===== src/rtl/shift_mul_ctrl.sv =====
// shift_mul_ctrl: shift-and-add 6-bit multiply sequencer driving the ALU's shared left shifter
// Optional EARLY_EXIT_EN ends the run once no set multiplier bits remain.
module shift_mul_ctrl #(
  parameter int WIDTH = 6,
  parameter int CNT_W = 3
) (
  input  logic             clk,
  input  logic             rst,
  input  logic             start,
  input  logic [WIDTH-1:0] op_a,
  input  logic [WIDTH-1:0] op_b,
  output logic             ready,
  output logic             busy,
  output logic             done,
  output logic [WIDTH-1:0] result,
  output logic             ovf,
  output logic [WIDTH-1:0] sh_a,
  output logic [WIDTH-1:0] sh_b,
  input  logic [WIDTH-1:0] sh_c
);
  typedef enum logic [1:0] {IDLE, RUN, DONE} state_t;
  state_t state, state_n;
  logic [CNT_W-1:0] idx;
  logic [WIDTH-1:0] a_q, b_q, acc;
  logic ovf_q, last, lost;
  logic [WIDTH:0] sum;
  logic [2*WIDTH-1:0] wide;
  always_comb begin
    sum = {1'b0, acc} + {1'b0, sh_c};
    // bits of the multiplicand pushed past the top by this shift
    wide = {{WIDTH{1'b0}}, a_q} << idx;
    lost = |wide[2*WIDTH-1:WIDTH];
`ifdef EARLY_EXIT_EN
    last = (idx == CNT_W'(WIDTH - 1)) || ((b_q >> (idx + 1'b1)) == '0);
`else
    last = idx == CNT_W'(WIDTH - 1);
`endif
    state_n = state == IDLE ? (start ? RUN : IDLE) :
              state == RUN  ? (last ? DONE : RUN) : IDLE;
  end
  always_ff @(posedge clk) begin
    if (rst) begin
      state <= IDLE;
      idx   <= '0;
      acc   <= '0;
      a_q   <= '0;
      b_q   <= '0;
      ovf_q <= 1'b0;
    end else begin
      state <= state_n;
      if (state == IDLE && start) begin
        a_q   <= op_a;
        b_q   <= op_b;
        acc   <= '0;
        ovf_q <= 1'b0;
        idx   <= '0;
      end else if (state == RUN) begin
        idx <= last ? '0 : idx + 1'b1;
        if (b_q[idx]) begin
          acc <= sum[WIDTH-1:0];
          if (sum[WIDTH] || lost) ovf_q <= 1'b1;
        end
      end
    end
  end
  assign ready  = state == IDLE;
  assign busy   = state == RUN;
  assign done   = state == DONE;
  assign result = acc;
  assign ovf    = ovf_q;
  assign sh_a   = busy ? a_q : '0;
  assign sh_b   = busy ? {{(WIDTH-CNT_W){1'b0}}, idx} : '0;
endmodule


===== config.mk =====
export PLATFORM = asap7
export DESIGN_NAME = shift_mul_ctrl
export DESIGN_NICKNAME = d
export VERILOG_FILES = /design/src/rtl/shift_mul_ctrl.sv
export SDC_FILE = /design/constraint.sdc
export NUM_CORES = 1
export LEC_CHECK = 0
export BUFFER_PORTS_ARGS = -buffer_cell BUFx4_ASAP7_75t_R
export CORE_MARGIN = 0.5
export CORE_UTILIZATION = 45
export CORNER = TC
export CTS_BUF_LIST = BUFx16f_ASAP7_75t_R
export CTS_CLUSTER_SIZE = 24
export DETAILED_ROUTE_END_ITERATION = 6
export PLACE_DENSITY = 0.71
export SYNTH_ARGS = -nofsm -noshare
export SYNTH_HDL_FRONTEND = slang
export SYNTH_SLANG_ARGS = --single-unit

===== constraint.sdc =====
# times in ps, capacitances in fF
create_clock -name clk -period 630 [get_ports clk]
set_input_delay 31.5 -clock clk [delete_from_list [all_inputs] [get_ports clk]]
set_output_delay 31.5 -clock clk [all_outputs]
set_load 10 [all_outputs]

==> flow_summary_export.csv, run 1 <==
group,metric,value,unit
status,status,"completed",
timing,timing.setup.tns,0,ps
timing,max_slew_margin,41.78,%
job,cap_violations,0,
timing,finalClockSkew,2.361,ps
place,hpwlAfterDp,252.9,µm
grt,grt_use_total,7.668,%
routing,drt-initial-drc-count,16,
floorplanning,initial_core_util,46.49,%
logic_synthesis,synth-seq-cells,24,
routing,ant_nets,0,
grt,grt_pass1_wl,570,µm
logic_synthesis,synth_ff_type,"DFFHQNx1",
power,p_sw_share,26.07,%
timing,min_period,345.1,ps
timing,setup_ws,284.9,ps
routing,viasPerCell,6.008,
finish,drive_above_1_share,48.94,%
logic_synthesis,ys_types,32,
timing,finalSetupViolations,0,
setup_path,start_kind,"flop",
clock_tree,clockBufferDepth,2,
logic_synthesis,ys_top_cells_by_count,"24 x DFFHQNx1, 21 x OA211x2, 17 x NAND2x1, 14 x INVx1, 12 x NOR2x1",
finish,fillers,238,
clock_tree,clock_latency,37,ps
place,dp_slack,282.3,ps
routing,drtPass1Iterations,2,
logic_synthesis,seq_area_frac_synth,35.56,%
worst_hold_path,min_path_type,"input port to flop",
logic_synthesis,syn_avg_cell_area,0.1286,µm²
logic_synthesis,syn_inst,153,
power,p_sw,33.31,µW
clock_tree,clk_pin_slew,12,ps
logic_synthesis,syn_area,19.68,µm²
clock_tree,postCtsSetupBuffers,0,
timing,tightest_slew,186.3,ps
grt,first_global_vias,1374,
grt,overflow,0,
setup_path,required,656,ps
floorplanning,fp.dieH,7.613,µm
setup_path,worstSetupPathType,"flop to flop",
power,power.leakage,24.52,nW
floorplanning,rows,24,
power,p_int,94.47,µW
floorplanning,die-area,57.96,µm²
finish,nets,212,
finish,area_growth,27.93,%
setup_path,critical_path.max_fanout,3,
logic_synthesis,synthArstFlopShare,0,%
finish,diodes,0,
clock_tree,clock_sinks,24,
clock_tree,htreeDepth,1,
routing,vias,1418,
logic_synthesis,synth_compound_area_share,20.15,%
logic_synthesis,yosys.area_share.simple,25.93,%
place,portBuffers,39,
clock_tree,cts_buffers,3,
logic_synthesis,synth_fa_ha_area_share,4.741,%
setup_path,cp_data_arrival_time,371,ps
setup_path,cp-end-kind,"flop",
logic_synthesis,synth_largest_area_cell,"DFFHQNx1",
power,p_clk_share,39.4,%
timing,fmax,2898,MHz
timing,finalHoldViolCount,0,
floorplanning,coreArea,42.34,µm²
grt,grt_max_degree,24,
clock_tree,root_buffer,"BUFx16f",
logic_synthesis,ys_warn_count,1,
logic_synthesis,synth_comb_area_leader,"simple AND/OR/NAND/NOR gates",
timing,rsz0062_at_grt,"false",
finish,ff_latch_area,6.998,µm²
clock_tree,cts_hold_buf,0,
timing,timing.final.crit_share,54.78,%
logic_synthesis,yosysTopAreaCellShare,35.56,%
routing,post_drt_wl_per_cell,1.411,µm
clock_tree,cts_resized,0,
floorplanning,die_w,7.613,µm
logic_synthesis,synth_most_common_cell,"DFFHQNx1",
power,power.density,5076,nW/µm²
clock_tree,cts_tree,"done",
timing,slew_violations,0,
power,ir_worst_vdd,1.465,mV
floorplanning,io_pins,43,
logic_synthesis,ys_top_cells_by_area,"DFFHQNx1 36%, OA211x2 12%, NAND2x1 7.6%",
logic_synthesis,synth_xor_area_share,4.074,%
power,combPwrFrac,20.4,%
power,p_seq_share,40.1,%
place,gp_congestion,0.5084,
routing,wl,333,µm
finish,multi_input_area,10.80,µm²
routing,route.detailed.drc,0,
finish,fin_util,59.47,%
[registers in the layout, indices dropped and copies added (netlist names)]
name,count
b_q,6
result,6
idx,3
a_q,6
state,2
ovf,1
[per-stage QoR]
stage / instance area (µm²) / std cells / hold slack (ps) / total power [mW]
3_3_place_gp: 24.16 / 232 / 53.97 / 0.07830
2_1_floorplan: 19.77 / 155 / 28.68 / 0.07236
5_1_grt: 25.18 / 236 / 12.69 / 0.1308
4_1_cts: 25.18 / 236 / 14.20 / 0.1283
3_5_place_dp: 24.16 / 232 / 54.22 / 0.07851
6_report: 25.18 / 236 / 14.08 / 0.1278
[worst paths after layout]
| kind | startpoint | endpoint | slack (ps) | cells after the start |
|---|---|---|---|---|
| setup / recovery | result[0] | result[5] | 285 | 11 |
| hold reg to reg | result[3] | result[3] | 76 | 3 |
| setup reg to reg | result[0] | result[5] | 285 | 11 |
| hold / removal | rst | state[0] | 14 | 2 |
[kinds of logic after synthesis]
group | count (synthesis)
AND/OR/NAND/NOR | 55
AO/OA/AOI/OAI | 35
buffers and inverters | 27
flip-flops | 24
adder cells (fa/ha/maj) | 6
XOR/XNOR | 5
other | 1
[layer usage]
| metal | routed length, µm | GRT usage, % | up-vias |
|---|---|---|---|
| M4 | 26 | 3.240 | 28 |
| M6 | 0 | 0 | 0 |
| M3 | 162 | 14.73 | 66 |
| M2 | 129 | 16.54 | 748 |
| M5 | 15 | 2.948 | 0 |
| M7 | 0 | 0 | - |
| M1 | - | - | 576 |
[critical path, stage by stage (launching register included)]
cell	delay (ps)
DFFHQNx1	61
INVx1	16
AND2x2	25
FAx1	20
INVx1	21
FAx1	33
INVx1	16
MAJx2	30
MAJx2	29
XOR2x2	36
AND3x1	25
OA21x2	21
[layout by cell type, fill, tap and decap left out, types with 2 or more instances in the layout]
cell	count
AOI21x1	3
NAND2x1	17
MAJx2	4
NOR2x1	12
XOR2x2	2
AO21x1	2
INVx1	14
OAI21x1	2
OA21x2	6
FAx1	2
BUFx16f	3
XNOR2x2	3
AND2x2	5
BUFx4	39
OA211x2	21
TIELOx1	3
INVx2	2
OR2x2	2
AND3x1	11
DFFHQNx1	24
[power groups by stage]
stage	Combinational, mW	Clock (mW)	Sequential, mW
floorplan	0.0204	0	0.0520
global placement	0.0260	0	0.0523
detailed placement	0.0261	0	0.0524
CTS	0.0262	0.0507	0.0513
global route	0.0270	0.0523	0.0514
finish	0.0261	0.0504	0.0513
[final cells by class]
class	instances	share of cell area (%)
Tap cell	48	5.559
Inverter	17	3.358
Timing Repair Buffer	39	15.81
Sequential cell	24	27.79
Multi-Input combinational cell	101	42.91
Clock buffer	3	3.822
Tie cell	3	0.5211
Clock inverter	1	0.2316
Note: power is estimated with default switching activity, not from simulation.
==> inputs of run 2 (changes only) <==
clock period = 320 ps   (was 630 ps; I/O delays follow)
==> flow_summary_export.csv, run 2 (synthesis results as in run 1) <==
group,metric,value,unit
status,status,"finished, violations left",
status,violations,"negative setup slack",
timing,finalSetupViolations,1,
routing,post_drt_wl_per_cell,1.447,µm
floorplanning,io_pins,43,
clock_tree,root_buffer,"BUFx16f",
routing,ant_nets,0,
routing,drtPass1Iterations,3,
floorplanning,initial_core_util,46.49,%
timing,max_slew_margin,77.04,%
routing,m4_length,25,µm
clock_tree,clock_latency,37,ps
clock_tree,htreeDepth,1,
floorplanning,rows,24,
finish,drive_above_1_share,51.53,%
power,p_sw,66.21,µW
setup_path,cp-end-kind,"flop",
timing,hold_slack,14.06,ps
place,dp_slack,-12.97,ps
timing,finalHoldViolCount,0,
power,p_sw_share,26.12,%
setup_path,critical_path.max_fanout,2,
setup_path,worstPathCellList,"INVx3 -> AND2x4 -> FAx1 -> INVx1 -> FAx1 -> INVx1 -> MAJx2 -> MAJx2 -> XOR2x2 -> AND3x1 -> OA21x2",
place,gp_congestion,0.5118,
routing,vias,1465,
setup_path,reg2reg_slack,-7,ps
timing,timing.final.crit_share,102.3,%
clock_tree,clk_pin_slew,11,ps
floorplanning,coreArea,42.34,µm²
setup_path,required,345,ps
setup_path,cpMaxStageDelayCell,"DFFHQNx1",
finish,diodes,0,
worst_hold_path,min_path_type,"input port to flop",
setup_path,cp_data_arrival_time,353,ps
power,p_seq_share,39.7,%
finish,nets,220,
timing,fmax,3054,MHz
grt,first_global_vias,1485,
floorplanning,fp.dieH,7.613,µm
clock_tree,clockBufferDepth,2,
timing,slew_violations,0,
power,totalPowerFinal,253.5,µW
floorplanning,die-area,57.96,µm²
setup_path,start_kind,"flop",
power,combPwrFrac,21.3,%
power,p_int,187.3,µW
clock_tree,cts_buffers,3,
setup_path,path_buf_inv,3,
timing,finalClockSkew,1.976,ps
power,power.leakage,26.02,nW
timing,rsz0062_at_grt,"true",
finish,area_growth,31.85,%
power,ir_worst_vdd,2.695,mV
grt,overflow,0,
timing,min_period,327.5,ps
routing,m3WireLength,174,µm
finish,fin_util,61.29,%
routing,viasPerCell,6.004,
power,power.density,9769,nW/µm²
routing,drt-initial-drc-count,19,
setup_path,cp_top_family,"adder cells",
timing,setup_ws,-7.483,ps
setup_path,critPathMaxStageDelay,60,ps
place,portBuffers,39,
clock_tree,clock_sinks,24,
clock_tree,postCtsSetupBuffers,0,
job,cap_violations,0,
grt,grt_pass1_wl,594,µm
place,hpwlAfterDp,276.2,µm
grt,grt_use_total,8.170,%
routing,wl_m2,133,µm
routing,route.detailed.drc,0,
finish,mostFrequentLayoutCells,"39 x BUFx4, 24 x DFFHQNx1, 21 x OA211x2",
routing,wl,353,µm
floorplanning,die_w,7.613,µm
timing,timing.setup.tns,-7.483,ps
finish,final_common_cell,"BUFx4",
setup_path,worstSetupPathType,"flop to flop",
power,p_clk_share,39.1,%
clock_tree,cts_tree,"done",
grt,grt_max_degree,24,
timing,tightest_slew,73.48,ps
[run 2: cell types whose count changed in the layout (fill, tap and decap cells not counted), sizes merged]
cell  before  now
BUF       42   50
[run 2: area by class of cell]
class,count,area [µm²]
Clock buffer,3,0.9623
Clock inverter,1,0.05832
Fill cell,227,16.39
Inverter,17,0.8748
Multi-Input combinational cell,101,10.86
Sequential cell,24,6.998
Tap cell,48,1.400
Tie cell,3,0.1312
Timing Repair Buffer,47,4.666
[run 2: what timing repair did]
item,CTS,global route
hold buffers,1,0
endpoints found under the setup margin,1,1
hold endpoints to repair,1,0
resized for setup,0,0
[run 2: path summary, 6_finish.rpt]
kind | from | to | cells past startpoint
worst max register to register | result[0] | result[5] | 11
worst min register to register | result[3] | result[3] | 3
worst min-delay path | rst | state[0] | 3
worst max-delay path | result[0] | result[5] | 11
[run 2: tightest hold or removal path, stage by stage]
cell and delay, ps:
BUFx2 13, BUFx4 23, NOR2x1 11
[run 2: power by group through the flow]
stage | clock network, mW | registers [mW] | logic (mW)
CTS | 0.100 | 0.101 | 0.0541
global placement | 0 | 0.103 | 0.0531
global route | 0.103 | 0.101 | 0.0558
finish | 0.0991 | 0.101 | 0.0539
detailed placement | 0 | 0.103 | 0.0536
floorplan | 0 | 0.102 | 0.0401
[run 2: routing by layer]
| metal | vias up | share of wire [%] | track usage (%) |
|---|---|---|---|
| M1 | 592 | - | - |
| M2 | 781 | 38 | 15.81 |
| M3 | 66 | 49 | 16.75 |
| M4 | 26 | 7.1 | 3.384 |
| M5 | 0 | 5.7 | 3.855 |
| M6 | 0 | 0 | 0 |
| M7 | - | 0 | 0 |
[run 2: per-stage QoR]
stage | cells | cell area [µm²]
6_report | 244 | 25.95
5_1_grt | 244 | 25.95
4_1_cts | 244 | 25.95
3_5_place_dp | 239 | 24.86
3_3_place_gp | 239 | 24.86
2_1_floorplan | 155 | 19.86
==> inputs of run 3 (changes only) <==
CTS_BUF_LIST = BUFx8_ASAP7_75t_R BUFx16f_ASAP7_75t_R   (was BUFx16f_ASAP7_75t_R)
==> flow_summary_export.csv, run 3 (synthesis results as in run 1) <==
group,metric,value,unit
status,status,"finished, violations left",
status,violations,"negative setup slack",
power,totalPowerFinal,224.3,µW
setup_path,cp-end-kind,"flop",
setup_path,path_buf_inv,3,
routing,wl,349,µm
clock_tree,cts_tree,"done",
finish,multi_input_area,10.86,µm²
power,power.leakage,25.39,nW
setup_path,critPathMaxStageDelay,62,ps
floorplanning,die_w,7.613,µm
setup_path,worstSetupPathType,"flop to flop",
power,power.density,8751,nW/µm²
clock_tree,clk_pin_slew,17,ps
grt,grt_pass1_wl,587,µm
routing,drt-initial-drc-count,18,
floorplanning,rows,24,
clock_tree,postCtsSetupBuffers,0,
setup_path,required,356,ps
grt,use_m2,16.21,%
clock_tree,cts_resized,0,
finish,diodes,0,
floorplanning,io_pins,43,
finish,fin_util,60.54,%
finish,fin_cells,244,
setup_path,start_kind,"flop",
clock_tree,clock_latency,46,ps
timing,finalClockSkew,2.248,ps
grt,overflow,0,
setup_path,cpMaxStageDelayCell,"DFFHQNx1",
setup_path,cp_data_arrival_time,364,ps
finish,fillers,231,
job,cap_violations,0,
setup_path,cp_top_family,"adder cells",
clock_tree,root_buffer,"BUFx8",
worst_hold_path,hold_depth,3,
routing,vias,1423,
timing,max_slew_margin,77.60,%
place,post_dp_cell_area,24.86,µm²
timing,finalSetupViolations,1,
setup_path,reg2reg_depth,11,
floorplanning,initial_core_util,46.49,%
finish,area_growth,30.22,%
grt,grt_max_degree,24,
place,dpl.cell_count,239,
worst_hold_path,min_path_type,"input port to flop",
routing,drtPass1Iterations,3,
finish,final_common_cell,"BUFx4",
finish,mostFrequentLayoutCells,"39 x BUFx4, 24 x DFFHQNx1, 21 x OA211x2",
place,hpwlAfterDp,276.2,µm
timing,setup_ws,-8.232,ps
floorplanning,fp.dieH,7.613,µm
timing,rsz0062_at_grt,"true",
finish,drive_above_1_share,51.53,%
power,ir_worst_vdd,2.004,mV
routing,post_drt_wl_per_cell,1.430,µm
routing,ant_nets,0,
grt,grt_use_total,7.951,%
timing,timing.final.crit_share,102.6,%
floorplanning,die-area,57.96,µm²
place,gp_congestion,0.5118,
setup_path,worstPathCellList,"INVx3 -> AND2x4 -> FAx1 -> INVx1 -> FAx1 -> INVx1 -> MAJx2 -> MAJx2 -> XOR2x2 -> AND3x1 -> OA21x2",
setup_path,critical_path.max_fanout,2,
clock_tree,clockBufferDepth,2,
clock_tree,cts_buffers,3,
power,combPwrFrac,24.0,%
timing,fmax,3047,MHz
finish,nets,220,
power,p_sw,61.29,µW
grt,grtUsagem3,16.02,%
power,p_sw_share,27.32,%
floorplanning,coreArea,42.34,µm²
place,portBuffers,39,
timing,hold_slack,3.739,ps
timing,tightest_slew,71.67,ps
grt,grtUsagem4,2.736,%
setup_path,cp.depth,11,
grt,first_global_vias,1474,
clock_tree,clock_sinks,24,
routing,viasPerCell,5.832,
routing,route.detailed.drc,0,
power,p_int,163.0,µW
power,p_seq_share,44.4,%
finish,ff_latch_area,6.998,µm²
power,p_clk_share,31.6,%
timing,finalHoldViolCount,0,
clock_tree,htreeDepth,1,
grt,grt.busiest_layer,"M2",
timing,slew_violations,0,
timing,min_period,328.2,ps
finish,post-route-cell-area,25.63,µm²
==> run 3: cell type report <==
cell class / count / share of cell area [%]
Multi-Input combinational cell: 101 / 42.38
Sequential cell: 24 / 27.30
Timing Repair Buffer: 47 / 18.20
Tap cell: 48 / 5.461
Inverter: 17 / 3.413
Clock buffer: 4 / 2.730
Tie cell: 3 / 0.5119
==> run 3: timing repair <==
item,CTS,global route
endpoints found under the setup margin,1,1
hold endpoints to repair,1,0
gates cloned,0,0
hold buffers,1,0
==> run 3: power by group through the flow <==
| stage | Combinational (mW) | Clock [mW] | Sequential (mW) |
|---|---|---|---|
| 4_1_cts | 0.0540 | 0.0716 | 0.0997 |
| 6_report | 0.0538 | 0.0709 | 0.0996 |
| 3_3_place_gp | 0.0531 | 0 | 0.103 |
| 2_1_floorplan | 0.0401 | 0 | 0.102 |
| 3_5_place_dp | 0.0536 | 0 | 0.103 |
| 5_1_grt | 0.0558 | 0.0740 | 0.0999 |
==> run 3: metal layers <==
layer  wire, µm  part of all wire (%)
M5           19                   5.4
M7            0                     0
M3          171                    49
M4           25                   7.2
M6            0                     0
M2          132                    38
==> run 3: worst paths after layout <==
check,startpoint,endpoint,slack (ps)
setup / recovery,result[0],result[5],-8
hold / removal,rst,state[0],4
setup reg to reg,result[0],result[5],-8
hold reg to reg,result[3],result[3],76
==> run 3: metrics by stage <==
step | worst slack, ps | TNS, ps
after CTS | -8.272 | -8.272
after global placement | -6.746 | -6.746
final | -8.232 | -8.232
after floorplan | -44.91 | -44.91
after global routing | -17.52 | -17.52
after detailed placement | -12.97 | -12.97
==> run 3: worst min-delay path, stage by stage <==
cell	delay, ps
BUFx2	13
BUFx4	23
NOR2x1	11
